==> src/rtl/core_mem_arb_if.sv <==
// Bundle of the IFU, LSU and memory-bus handshakes around the core memory arbiter.
// The slave modport is the arbiter's view; master is the environment driving it.
interface core_mem_arb_if #(
    parameter int ADDR_W  = 32,
    parameter int DATA_W  = 64,
    parameter int WMASK_W = DATA_W / 8
);
    logic               ifu_req_valid;
    logic               ifu_req_ready;
    logic [ADDR_W-1:0]  ifu_req_addr;
    logic               ifu_flush;
    logic               ifu_rsp_valid;
    logic [DATA_W-1:0]  ifu_rsp_data;

    logic               lsu_req_valid;
    logic               lsu_req_ready;
    logic [ADDR_W-1:0]  lsu_req_addr;
    logic               lsu_req_wen;
    logic [DATA_W-1:0]  lsu_req_wdata;
    logic [WMASK_W-1:0] lsu_req_wmask;
    logic               lsu_rsp_valid;
    logic [DATA_W-1:0]  lsu_rsp_data;

    logic               mem_req_valid;
    logic               mem_req_ready;
    logic [ADDR_W-1:0]  mem_req_addr;
    logic               mem_req_wen;
    logic [DATA_W-1:0]  mem_req_wdata;
    logic [WMASK_W-1:0] mem_req_wmask;
    logic               mem_rsp_valid;
    logic [DATA_W-1:0]  mem_rsp_data;

    modport slave (
        input  ifu_req_valid, ifu_req_addr, ifu_flush,
        output ifu_req_ready, ifu_rsp_valid, ifu_rsp_data,
        input  lsu_req_valid, lsu_req_addr, lsu_req_wen, lsu_req_wdata, lsu_req_wmask,
        output lsu_req_ready, lsu_rsp_valid, lsu_rsp_data,
        output mem_req_valid, mem_req_addr, mem_req_wen, mem_req_wdata, mem_req_wmask,
        input  mem_req_ready, mem_rsp_valid, mem_rsp_data
    );

    modport master (
        output ifu_req_valid, ifu_req_addr, ifu_flush,
        input  ifu_req_ready, ifu_rsp_valid, ifu_rsp_data,
        output lsu_req_valid, lsu_req_addr, lsu_req_wen, lsu_req_wdata, lsu_req_wmask,
        input  lsu_req_ready, lsu_rsp_valid, lsu_rsp_data,
        input  mem_req_valid, mem_req_addr, mem_req_wen, mem_req_wdata, mem_req_wmask,
        output mem_req_ready, mem_rsp_valid, mem_rsp_data
    );
endinterface

==> src/rtl/core_mem_arb.sv <==
// Shares the single core memory port between IFU fetches and LSU accesses:
// LSU-first priority with a starvation guard, one outstanding transaction, flush-aware IFU returns.
module core_mem_arb #(
    parameter int STARVE_MAX = 4
) (
    input  logic           clk,
    input  logic           rst_n,
    core_mem_arb_if.slave  bus
);
    typedef enum logic [1:0] {IDLE, REQ, RSP} state_t;
    typedef enum logic {OWN_IFU, OWN_LSU} owner_t;

    localparam logic [3:0] CNT_MAX = 4'(STARVE_MAX);

    state_t     state;
    owner_t     owner;
    logic [3:0] starve_cnt;
    logic       drop;

    logic   ifu_eff;
    logic   sel_valid;
    owner_t sel_owner;
    logic   handshake;
    logic   rsp_hit;
    logic   ifu_strobe;
    logic   lsu_strobe;

    // Pick who drives the bus this cycle; all strobes are held low while reset is asserted.
    always_comb begin
        ifu_eff   = bus.ifu_req_valid & ~bus.ifu_flush;
        sel_valid = 1'b0;
        sel_owner = owner;
        case (state)
            IDLE: begin
                if (bus.lsu_req_valid && starve_cnt != CNT_MAX) begin
                    sel_valid = 1'b1;
                    sel_owner = OWN_LSU;
                end else if (ifu_eff) begin
                    sel_valid = 1'b1;
                    sel_owner = OWN_IFU;
                end else if (bus.lsu_req_valid) begin
                    sel_valid = 1'b1;
                    sel_owner = OWN_LSU;
                end
            end
            REQ: begin
                sel_valid = 1'b1;
                sel_owner = owner;
            end
            default: sel_valid = 1'b0;
        endcase
        if (!rst_n) begin
            sel_valid = 1'b0;
        end
        handshake  = sel_valid & bus.mem_req_ready;
        rsp_hit    = rst_n & (state == RSP) & bus.mem_rsp_valid;
        ifu_strobe = rsp_hit & (owner == OWN_IFU) & ~drop & ~bus.ifu_flush;
        lsu_strobe = rsp_hit & (owner == OWN_LSU);
    end

    assign bus.mem_req_valid = sel_valid;
    assign bus.ifu_req_ready = handshake & (sel_owner == OWN_IFU);
    assign bus.lsu_req_ready = handshake & (sel_owner == OWN_LSU);
    assign bus.mem_req_addr  = !sel_valid ? '0 :
                               (sel_owner == OWN_LSU) ? bus.lsu_req_addr : bus.ifu_req_addr;
    assign bus.mem_req_wen   = sel_valid & (sel_owner == OWN_LSU) & bus.lsu_req_wen;
    assign bus.mem_req_wdata = (sel_valid && sel_owner == OWN_LSU) ? bus.lsu_req_wdata : '0;
    assign bus.mem_req_wmask = (sel_valid && sel_owner == OWN_LSU) ? bus.lsu_req_wmask : '0;
    assign bus.ifu_rsp_valid = ifu_strobe;
    assign bus.lsu_rsp_valid = lsu_strobe;
    assign bus.ifu_rsp_data  = ifu_strobe ? bus.mem_rsp_data : '0;
    assign bus.lsu_rsp_data  = lsu_strobe ? bus.mem_rsp_data : '0;

    // Owner lock, starvation count and the flush drop flag; a response clears drop even under flush.
    always_ff @(posedge clk or negedge rst_n) begin
        if (!rst_n) begin
            state      <= IDLE;
            owner      <= OWN_LSU;
            starve_cnt <= '0;
            drop       <= 1'b0;
        end else begin
            case (state)
                IDLE: begin
                    if (sel_valid) begin
                        owner <= sel_owner;
                        state <= bus.mem_req_ready ? RSP : REQ;
                    end
                end
                REQ: begin
                    if (bus.mem_req_ready) begin
                        state <= RSP;
                    end
                end
                RSP: begin
                    if (bus.mem_rsp_valid) begin
                        state <= IDLE;
                    end
                end
                default: state <= IDLE;
            endcase

            if (handshake) begin
                if (sel_owner == OWN_IFU) begin
                    starve_cnt <= '0;
                end else if (ifu_eff && starve_cnt != CNT_MAX) begin
                    starve_cnt <= starve_cnt + 4'd1;
                end
            end

            if (rsp_hit) begin
                drop <= 1'b0;
            end else if (state != IDLE && owner == OWN_IFU && bus.ifu_flush) begin
                drop <= 1'b1;
            end
        end
    end
endmodule
==> src/flat_wrapper.sv <==
// flat-port wrapper written by rule: the top's interface ports become plain ports
module core_mem_arb_flat 
#(
    parameter int STARVE_MAX = 4
)
  (clk, rst_n, bus_ifu_req_valid, bus_ifu_req_addr, bus_ifu_flush, bus_ifu_req_ready, bus_ifu_rsp_valid, bus_ifu_rsp_data, bus_lsu_req_valid, bus_lsu_req_addr, bus_lsu_req_wen, bus_lsu_req_wdata, bus_lsu_req_wmask, bus_lsu_req_ready, bus_lsu_rsp_valid, bus_lsu_rsp_data, bus_mem_req_valid, bus_mem_req_addr, bus_mem_req_wen, bus_mem_req_wdata, bus_mem_req_wmask, bus_mem_req_ready, bus_mem_rsp_valid, bus_mem_rsp_data);
  core_mem_arb_if bus_i ();
  input  logic clk;
  input  logic rst_n;
  input wire logic [$bits(bus_i.ifu_req_valid)-1:0] bus_ifu_req_valid;
  input wire logic [$bits(bus_i.ifu_req_addr)-1:0] bus_ifu_req_addr;
  input wire logic [$bits(bus_i.ifu_flush)-1:0] bus_ifu_flush;
  output wire logic [$bits(bus_i.ifu_req_ready)-1:0] bus_ifu_req_ready;
  output wire logic [$bits(bus_i.ifu_rsp_valid)-1:0] bus_ifu_rsp_valid;
  output wire logic [$bits(bus_i.ifu_rsp_data)-1:0] bus_ifu_rsp_data;
  input wire logic [$bits(bus_i.lsu_req_valid)-1:0] bus_lsu_req_valid;
  input wire logic [$bits(bus_i.lsu_req_addr)-1:0] bus_lsu_req_addr;
  input wire logic [$bits(bus_i.lsu_req_wen)-1:0] bus_lsu_req_wen;
  input wire logic [$bits(bus_i.lsu_req_wdata)-1:0] bus_lsu_req_wdata;
  input wire logic [$bits(bus_i.lsu_req_wmask)-1:0] bus_lsu_req_wmask;
  output wire logic [$bits(bus_i.lsu_req_ready)-1:0] bus_lsu_req_ready;
  output wire logic [$bits(bus_i.lsu_rsp_valid)-1:0] bus_lsu_rsp_valid;
  output wire logic [$bits(bus_i.lsu_rsp_data)-1:0] bus_lsu_rsp_data;
  output wire logic [$bits(bus_i.mem_req_valid)-1:0] bus_mem_req_valid;
  output wire logic [$bits(bus_i.mem_req_addr)-1:0] bus_mem_req_addr;
  output wire logic [$bits(bus_i.mem_req_wen)-1:0] bus_mem_req_wen;
  output wire logic [$bits(bus_i.mem_req_wdata)-1:0] bus_mem_req_wdata;
  output wire logic [$bits(bus_i.mem_req_wmask)-1:0] bus_mem_req_wmask;
  input wire logic [$bits(bus_i.mem_req_ready)-1:0] bus_mem_req_ready;
  input wire logic [$bits(bus_i.mem_rsp_valid)-1:0] bus_mem_rsp_valid;
  input wire logic [$bits(bus_i.mem_rsp_data)-1:0] bus_mem_rsp_data;
  assign bus_i.ifu_req_valid = bus_ifu_req_valid;
  assign bus_i.ifu_req_addr = bus_ifu_req_addr;
  assign bus_i.ifu_flush = bus_ifu_flush;
  assign bus_ifu_req_ready = bus_i.ifu_req_ready;
  assign bus_ifu_rsp_valid = bus_i.ifu_rsp_valid;
  assign bus_ifu_rsp_data = bus_i.ifu_rsp_data;
  assign bus_i.lsu_req_valid = bus_lsu_req_valid;
  assign bus_i.lsu_req_addr = bus_lsu_req_addr;
  assign bus_i.lsu_req_wen = bus_lsu_req_wen;
  assign bus_i.lsu_req_wdata = bus_lsu_req_wdata;
  assign bus_i.lsu_req_wmask = bus_lsu_req_wmask;
  assign bus_lsu_req_ready = bus_i.lsu_req_ready;
  assign bus_lsu_rsp_valid = bus_i.lsu_rsp_valid;
  assign bus_lsu_rsp_data = bus_i.lsu_rsp_data;
  assign bus_mem_req_valid = bus_i.mem_req_valid;
  assign bus_mem_req_addr = bus_i.mem_req_addr;
  assign bus_mem_req_wen = bus_i.mem_req_wen;
  assign bus_mem_req_wdata = bus_i.mem_req_wdata;
  assign bus_mem_req_wmask = bus_i.mem_req_wmask;
  assign bus_i.mem_req_ready = bus_mem_req_ready;
  assign bus_i.mem_rsp_valid = bus_mem_rsp_valid;
  assign bus_i.mem_rsp_data = bus_mem_rsp_data;
  core_mem_arb #(.STARVE_MAX(STARVE_MAX)) u_core (.clk(clk), .rst_n(rst_n), .bus(bus_i));
endmodule
==> config.mk <==
export PLATFORM = asap7
export DESIGN_NAME = core_mem_arb_flat
export DESIGN_NICKNAME = d
export VERILOG_FILES = /design/src/rtl/core_mem_arb_if.sv /design/src/rtl/core_mem_arb.sv /design/src/flat_wrapper.sv
export SDC_FILE = /design/constraint.sdc
export NUM_CORES = 1
export LEC_CHECK = 0
export BUFFER_PORTS_ARGS = -buffer_cell BUFx2_ASAP7_75t_R
export CORE_AREA = 1 1 14.3 14.5
export CORNER = BC
export CTS_BUF_LIST = BUFx4_ASAP7_75t_R
export CTS_CLUSTER_SIZE = 12
export DETAILED_ROUTE_END_ITERATION = 10
export DIE_AREA = 0 0 15.3 15.5
export PLACE_DENSITY = 0.62
export SLEW_MARGIN = 20
export SYNTH_ARGS = -nofsm -noshare
export SYNTH_HDL_FRONTEND = slang
export SYNTH_SLANG_ARGS = --single-unit
==> constraint.sdc <==
# times in ps, capacitances in fF
create_clock -name clk -period 300 [get_ports clk]
set_input_delay 60 -clock clk [delete_from_list [all_inputs] [get_ports clk]]
set_output_delay 60 -clock clk [all_outputs]
set_load 5 [all_outputs]
Word level (Yosys, flattened, before mapping)
Index checks and enable logic that the tools add are counted.
{"block": "totals", "reg_bits": 8, "latchBits": 0, "ramBits": 0, "romBits": 0, "input_bits": 208, "memories": 0}
{"block": "classes", "add_sub_neg": 1, "multipliers": 0, "div_mod_pow": 0, "order_cmp": 0, "n_eq_ne": 7, "n_shift": 0, "n_mux": 24, "bitwise": 16, "reduce_logical": 11}
{"operator": "$mux 64", "count": 3}
{"operator": "$mux 32", "count": 2}
{"operator": "$and 1x1->1", "count": 12}
{"operator": "$mux 1", "count": 10}
{"operator": "$mux 2", "count": 4}
{"operator": "$mux 4", "count": 2}
{"operator": "$mux 8", "count": 1}
{"operator": "$ne 2x2->1 const B", "count": 3}
{"operator": "$pmux 2 s3", "count": 1}
{"operator": "$logic_and 1x1->1", "count": 5}
{"operator": "$add 4x1->4 const B", "count": 1}
{"operator": "$ne 4x3->1 const B", "count": 1}
{"operator": "$not 1->1", "count": 4}
{"operator": "$reduce_and 2->1", "count": 2}
{"operator": "$reduce_bool 2->1", "count": 2}
{"operator": "$reduce_and 3->1", "count": 1}
{"operator": "$eq 2x1->1 const B", "count": 1}
{"operator": "$eq 2x2->1 const B", "count": 1}
{"operator": "$logic_not 2->1", "count": 1}
{"operator": "$ne 2x1->1 const B", "count": 1}
{"operator": "$pmux 1 s2", "count": 1}

Longest topological paths before layout
Gate-level depths: netlist of run 1.
{"block": "depth", "depth_word": 8, "ltp_mapped": 7, "ltp_nobuf": 5}

Worst setup path after synthesis of run 1
OpenSTA, ideal clock, no wires.
{"block": "synth_path", "path_type": "input to output", "start": "in bus_ifu_flush", "end": "out bus_mem_req_addr[10]", "arrival_ps": 189.3, "setup_slack_ps": 50.7, "cell_stages": 7, "path_buffers": 2, "path_cell_list": "INVx1 AND5x2 OA21x2 BUFx6f BUFx6f AND2x2 OA21x2"}
{"block": "synth_between", "elab_chain_cells": 7}
{"element": "start: declaration", "line": "flat_wrapper.sv:12", "source": "input wire logic [$bits(bus_i.ifu_flush)-1:0] bus_ifu_flush;"}
{"element": "$not 1->1 *", "line": "core_mem_arb.sv:30", "source": "ifu_eff = bus.ifu_req_valid & ~bus.ifu_flush;"}
{"element": "$and 1x1->1 *", "line": "core_mem_arb.sv:30"}
{"element": "$mux 1", "line": "core_mem_arb.sv:38", "source": "end else if (ifu_eff) begin"}
{"element": "$mux 1", "line": "core_mem_arb.sv:35", "source": "if (bus.lsu_req_valid && starve_cnt != CNT_MAX) begin"}
{"element": "$pmux 1 s2 / $mux 1 (equally long branches)", "line": "core_mem_arb.sv:33", "source": "case (state)"}
{"element": "$mux 1 / $mux 32 (equally long branches)", "line": "core_mem_arb.sv:52, core_mem_arb.sv:65"}
{"element": "$mux 32 *", "line": "core_mem_arb.sv:64", "source": "assign bus.mem_req_addr = !sel_valid ? '0 :"}
{"element": "end: declaration", "line": "flat_wrapper.sv:25", "source": "output wire logic [$bits(bus_i.mem_req_addr)-1:0] bus_mem_req_addr;"}
Mark *: on every way between the ends. The rest lies on a longest branch, timed or not.

Worst setup path in the final report of run 1
{"block": "layout_path", "start": "reg u_core.state[1]", "end": "out bus_ifu_rsp_data[58]"}
{"block": "layout_between", "elab_chain_cells": 7}
{"element": "start: declaration", "line": "core_mem_arb.sv:15", "source": "state_t state;"}
{"element": "start signal: assignment", "line": "core_mem_arb.sv:86", "source": "state <= bus.mem_req_ready ? RSP : REQ;"}
{"element": "$eq 2x2->1", "line": "core_mem_arb.sv:56", "source": "rsp_hit = rst_n & (state == RSP) & bus.mem_rsp_valid;"}
{"element": "$and 1x1->1 (2 in series)", "line": "core_mem_arb.sv:56"}
{"element": "$and 1x1->1 (3 in series)", "line": "core_mem_arb.sv:57", "source": "ifu_strobe = rsp_hit & (owner == OWN_IFU) & ~drop & ~bus.ifu_flush;"}
{"element": "$mux 64", "line": "core_mem_arb.sv:71", "source": "assign bus.ifu_rsp_data = ifu_strobe ? bus.mem_rsp_data : '0;"}
{"element": "end: declaration", "line": "flat_wrapper.sv:15", "source": "output wire logic [$bits(bus_i.ifu_rsp_data)-1:0] bus_ifu_rsp_data;"}
No other way between the ends.

==> impl_metrics.toml, run 1 <==
[worst_setup_path]
crit_family = "simple AND/OR/NAND/NOR gates"
max_stage_delay_ps = 46
arrival_ps = 232
start_kind = "register"
critPathMaxFanout = 45
cp_common_cell = "AND4x1"
cp_cell_sequence = "INVx1 > AND4x1 > AND4x1 > BUFx6f > AND2x2 > BUFx2"
crit_slowest_cell = "DFFASRHQNx1"
path_class = "register to output pin"
worstPathBufferInverterCount = 3
crit_required_ps = 240
crit_path_end_kind = "output pin"

[cts]
cts_buffers = 3
htree_levels = 1
cts_tree = "done"
cts_buffer_depth = 2
clk_latency_ps = 35
cts.sinks = 8
path_clk_slew_ps = 10
root_buffer = "BUFx4"

[status]
status = "finished, final reports clean"

[timing]
holdWs_ps = 33.9
fin_worst_skew_ps = 0.822
hold_viol_final = 0
rsz0062_at_grt = "no"
max_slew_margin_pct = 65.6
fin_crit_sh_pct = 97.3
setup_viol = 0
fmax_ghz = 3.42
maxSlewViolCount = 0
period_minus_slack_ps = 292
worstMarginPinSlew_ps = 110
setup_tns_ps = 0

[drt]
antenna_left = 0
drt-pass1-iter-count = 3
routedWlPerCell_um = 2.00
first_iter_violations = 72
wl_m2_um = 566
drc_errors = 0
wirelength_mm = 1.87
highest_layer = "M5"
wl_m3_um = 711
num_vias = 5451
wl_m4_um = 391
viasPerCell = 5.84

[synthesis]
ys.flop_type = "DFFASRHQNx1"
ys_ff_latch = 8
ys_types = 24
avgSynthCellArea_um2 = 0.0951
postSynthCellCount = 408
syn_area_um2 = 38.8
ys_seq_area_share_pct = 7.81
async_reset_ff_share_pct = 100
yosys_warnings = 1

[global_route]
grt_pass1_wl_mm = 2.71
grt_usage_pct = 8.90
grt_pass1_vias = 5218
grt_max_degree = 67
grt.overflow.total = 0

[power_and_ir_drop]
comb_power_share_pct = 86.4
switching_share_pct = 52.6
peakVddDrop_mv = 3.05
p_sw_uw = 438
leakagePower_uw = 0.0536
p_clk_share_pct = 4.5
p_seq_share_pct = 9.1
cellInternalPower_uw = 395
p_per_area_nw_per_um2 = 11400

[run]
max-cap-violations = 0

[floorplan]
core_area_um2 = 175
rows = 49
dieWidth_um = 15.3
initial_core_util_pct = 22.2
ioPinCount = 446
dieArea_um2 = 237
die_h_um = 15.5

[layout]
insertedDiodeCount = 0
final_layout_size_suffix_gt1_share_pct = 77.2
finish.net_count = 1046
num-fill-cells = 911
syn_to_final_growth_pct = 88.5

[worst_hold_path]
hold_class = "primary input to asynchronous set/reset pin"

[placed_design]
hpwl_mm = 1.65
place.gp.congestion = 0.599
numPortBuffers = 445
-- worst reg2reg max path: stages, from the launching register on --
cell	delay [ps]
DFFASRHQNx1	46
BUFx3	20
NAND2x1	15
NOR2x2	16
BUFx3	27
OA211x2	40
AOI21x1	10
-- repair_timing --
action	CTS	global route
endpoints found under the setup margin	21	67
gates resized for setup	0	1
hold buffers	0	0
setup buffers	1	1
-- kinds of logic (layout without fill, tap and decap cells) --
kind of cell	after synthesis	count (layout)	synth area share, %
AOI/OAI and AO/OA	48	48	13.4
DFF	8	8	7.81
and+or+nand+nor	292	292	66.9
other	1	8	0.113
buffers and inverters	59	480	11.8
-- worst paths after layout --
check / from / endpoint / slack [ps] / cells past startpoint
setup reg to reg: u_core.state[1]$_DFFE_PN0P_ / u_core.starve_cnt[0]$_DFFE_PN0P_ / 111 / 6
hold reg to reg: u_core.starve_cnt[2]$_DFFE_PN0P_ / u_core.starve_cnt[2]$_DFFE_PN0P_ / 41 / 1
max in group asynchronous: rst_n / u_core.owner$_DFFE_PN1P_ / 245 / 2
setup / recovery: u_core.state[1]$_DFFE_PN0P_ / bus_ifu_rsp_data[58] / 8 / 6
min in group clk: u_core.starve_cnt[2]$_DFFE_PN0P_ / u_core.starve_cnt[2]$_DFFE_PN0P_ / 41 / 1
hold / removal: rst_n / u_core.drop$_DFFE_PN0P_ / 34 / 2
-- flip-flops by register name (all words and copies together), names as in the netlist --
signal,flops
u_core.starve_cnt,4
u_core.state,2
u_core.drop,1
u_core.owner,1
-- stage by stage --
stage | utilization (%) | power [uW] | setup slack, ps | instance area (um2) | cells
after floorplan | - | 610 | 50.7 | 39.1 | 415
after global placement | 41.5 | 798 | 18.1 | 72.7 | 929
after detailed placement | 41.5 | 795 | 16.0 | 72.7 | 929
after CTS | 41.7 | 835 | 0.460 | 73.1 | 933
after global routing | 41.8 | 863 | 1.82 | 73.2 | 934
final | 41.8 | 833 | 8.03 | 73.2 | 934
-- cells in the mapped netlist, types with 3 or more instances --
master       number  area (um2)
OR3x1             4       0.350
DFFASRHQNx1       8        3.03
AND4x1            3       0.306
BUFx3             9       0.787
AND2x2          130        11.4
NOR2x1            4       0.350
OA21x2           36        3.67
NAND2x1           5       0.437
OA211x2           4       0.467
INVx1            10       0.437
BUFx6f            4       0.583
OAI21x1           3       0.350
BUFx2            33        2.41
AND3x1          141        12.3
BUFx4f            3       0.350
-- per-layer routing --
layer / up-vias / global-route usage, %
M7: - / 0
M6: 0 / 0
M5: 0 / 5.32
M4: 204 / 8.57
M3: 551 / 14.9
M2: 2471 / 15.9
M1: 2225 / -
-- cell type report --
cell class / instances / area [um2] / area share (%)
tie: 8 / 0.350 / 0.478
inverter: 10 / 0.452 / 0.618
sequential: 8 / 3.03 / 4.14
timing repair buffer: 467 / 34.9 / 47.8
multi-input combinational: 340 / 31.2 / 42.7
clock buffer: 3 / 0.306 / 0.418
tap: 98 / 2.86 / 3.91
-- power by group through the flow --
stage / logic (uW) / registers [uW] / clock network, uW
3_5_place_dp: 717 / 78.0 / 0
5_1_grt: 748 / 77.1 / 38.2
6_report: 720 / 75.8 / 37.3
2_1_floorplan: 531 / 78.3 / 0
3_3_place_gp: 719 / 78.3 / 0
4_1_cts: 722 / 75.8 / 37.5
-- cell usage in the layout (no fill, tap or decap) --
cell type,synthesis,layout
OAI21x1,3,3
AO21x1,1,1
AND4x1,3,3
AND2x4,1,1
AOI21x1,2,2
NAND2x1,5,5
NOR2x2,0,1
TIEHIx1,1,8
AO31x2,1,1
BUFx2,33,445
AND5x2,1,1
NAND3x1,1,1
AOI211x1,1,1
OA21x2,36,36
DFFASRHQNx1,8,8
AND3x1,141,141
BUFx4,0,3
OR3x1,4,4
OR4x1,2,2
BUFx3,9,12
INVx2,0,1
BUFx6f,4,10
NOR2x1,4,3
INVx1,10,9
OA211x2,4,4
AND2x2,130,130
(Power assumes the default switching activity.)
==> run 2, diff against run 1 <==
==> constraint.sdc (replaced) <==
# times in ps, capacitances in fF
create_clock -name clk -period 355 [get_ports clk]
set_input_delay 35.5 -clock clk [delete_from_list [all_inputs] [get_ports clk]]
set_output_delay 35.5 -clock clk [all_outputs]
set_load 5 [all_outputs]
==> impl_metrics.toml, run 2 (same netlist as run 1, synthesis figures left out) <==
[floorplan]
initial_core_util_pct = 22.2
dieWidth_um = 15.3
dieArea_um2 = 237
ioPinCount = 446
rows = 49
die_h_um = 15.5
core_area_um2 = 175

[placed_design]
postPlaceCellArea_um2 = 71.3
pre_cts_ws_ps = 93.7
hpwl_mm = 1.61
numPortBuffers = 445
place.gp.congestion = 0.645

[power_and_ir_drop]
leakagePower_uw = 0.0519
p_per_area_nw_per_um2 = 9490
p_seq_share_pct = 9.9
cellInternalPower_uw = 315
p_clk_share_pct = 4.7
comb_power_share_pct = 85.5
switching_share_pct = 53.6
p_sw_uw = 365
peakVddDrop_mv = 3.21

[layout]
final_layout_size_suffix_gt1_share_pct = 76.7
fin_area_um2 = 71.6
num-fill-cells = 954
ff_latch_area_um2 = 3.03
max_flop_register = "u_core.starve_cnt"
final_common_cell = "BUFx2"
mostFrequentLayoutCells = "BUFx2 (445), AND3x1 (141), AND2x2 (130)"
syn_to_final_growth_pct = 84.5
insertedDiodeCount = 0
multi_input_area_um2 = 31.2
finish.net_count = 1033
top_regs = "u_core.starve_cnt x4, u_core.state x2"
largest_register_ffs = 4

[timing]
fmax_ghz = 3.23
worstMarginPinSlew_ps = 165
max_slew_margin_pct = 48.4
hold_viol_final = 0
maxSlewViolCount = 0
rsz0062_at_grt = "no"
setup_viol = 0
fin_crit_sh_pct = 87.2
period_minus_slack_ps = 310
fin_worst_skew_ps = 1.02
setup_tns_ps = 0
setup_slack_ps = 45.5

[worst_setup_path]
arrival_ps = 274
crit_required_ps = 320
path_class = "register to output pin"
critPathMaxFanout = 65
start_kind = "register"
crit_path_end_kind = "output pin"
r2r_cells = 6

[run]
max-cap-violations = 0

[cts]
root_buffer = "BUFx4"
clk_latency_ps = 35
path_clk_slew_ps = 10
cts_tree = "done"
cts.sinks = 8
cts_buffer_depth = 2
htree_levels = 1
cts_buffers = 3
postCtsSetupBuffers = 0
cts_hold_buf = 0
post_cts_resized = 0

[drt]
drc_errors = 0
first_iter_violations = 106
routedWlPerCell_um = 2.01
drt-pass1-iter-count = 4
antenna_left = 0
viasPerCell = 5.95
wirelength_mm = 1.86
num_vias = 5481

[worst_hold_path]
hold_class = "primary input to asynchronous set/reset pin"

[status]
status = "finished, final reports clean"

[global_route]
grt_usage_pct = 8.83
grt_pass1_vias = 5328
grt_pass1_wl_mm = 2.71
grt.overflow.total = 0
grt_max_degree = 72
==> run 2: cell type report <==
cell class | count | share of cell area (%)
clock buffer | 3 | 0.428
sequential | 8 | 4.23
inverter | 10 | 0.611
multi-input combinational | 340 | 43.6
tap | 98 | 3.99
tie | 8 | 0.489
timing repair buffer | 454 | 46.6
==> run 2: worst max-delay path: stages (launching register included) <==
cell and delay, ps:
DFFASRHQNx1 55, INVx1 15, AND4x1 25, AND4x1 23
BUFx3 38, AND2x2 30, BUFx2 20
==> run 2: worst paths after layout <==
| path | from | end | slack [ps] |
|---|---|---|---|
| max | u_core.state[1]$_DFFE_PN0P_ | bus_ifu_rsp_data[54] | 45 |
| max reg2reg | u_core.starve_cnt[1]$_DFFE_PN0P_ | u_core.starve_cnt[3]$_DFFE_PN0P_ | 141 |
| min reg2reg | u_core.starve_cnt[2]$_DFFE_PN0P_ | u_core.starve_cnt[2]$_DFFE_PN0P_ | 38 |
| min in group clk | bus_ifu_flush | u_core.drop$_DFFE_PN0P_ | 30 |
| min | rst_n | u_core.drop$_DFFE_PN0P_ | 1 |
| max in group asynchronous | rst_n | u_core.owner$_DFFE_PN1P_ | 331 |
==> run 2: routing by layer <==
metal | routed length [um] | track usage, %
M2 | 547 | 15.9
M3 | 704 | 14.5
M4 | 405 | 8.38
M5 | 198 | 5.62
M6 | 0 | 0
M7 | 0 | 0
==> run 2: per-stage QoR <==
stage	total power, uW	hold WS [ps]	utilization, %	std cells
floorplan	515	9.71	-	415
global placement	651	38.0	40.7	918
detailed placement	649	38.4	40.7	918
CTS	682	0.745	40.9	921
global route	705	1.40	40.9	921
finish	680	1.05	40.9	921
==> run 2: power by group through the flow <==
stage / combinational (uW) / sequential [uW] / clock, uW
global placement: 583 / 68.0 / 0
floorplan: 449 / 66.2 / 0
detailed placement: 581 / 67.9 / 0
finish: 581 / 67.1 / 31.8
global route: 603 / 68.4 / 33.4
CTS: 583 / 67.2 / 32.2
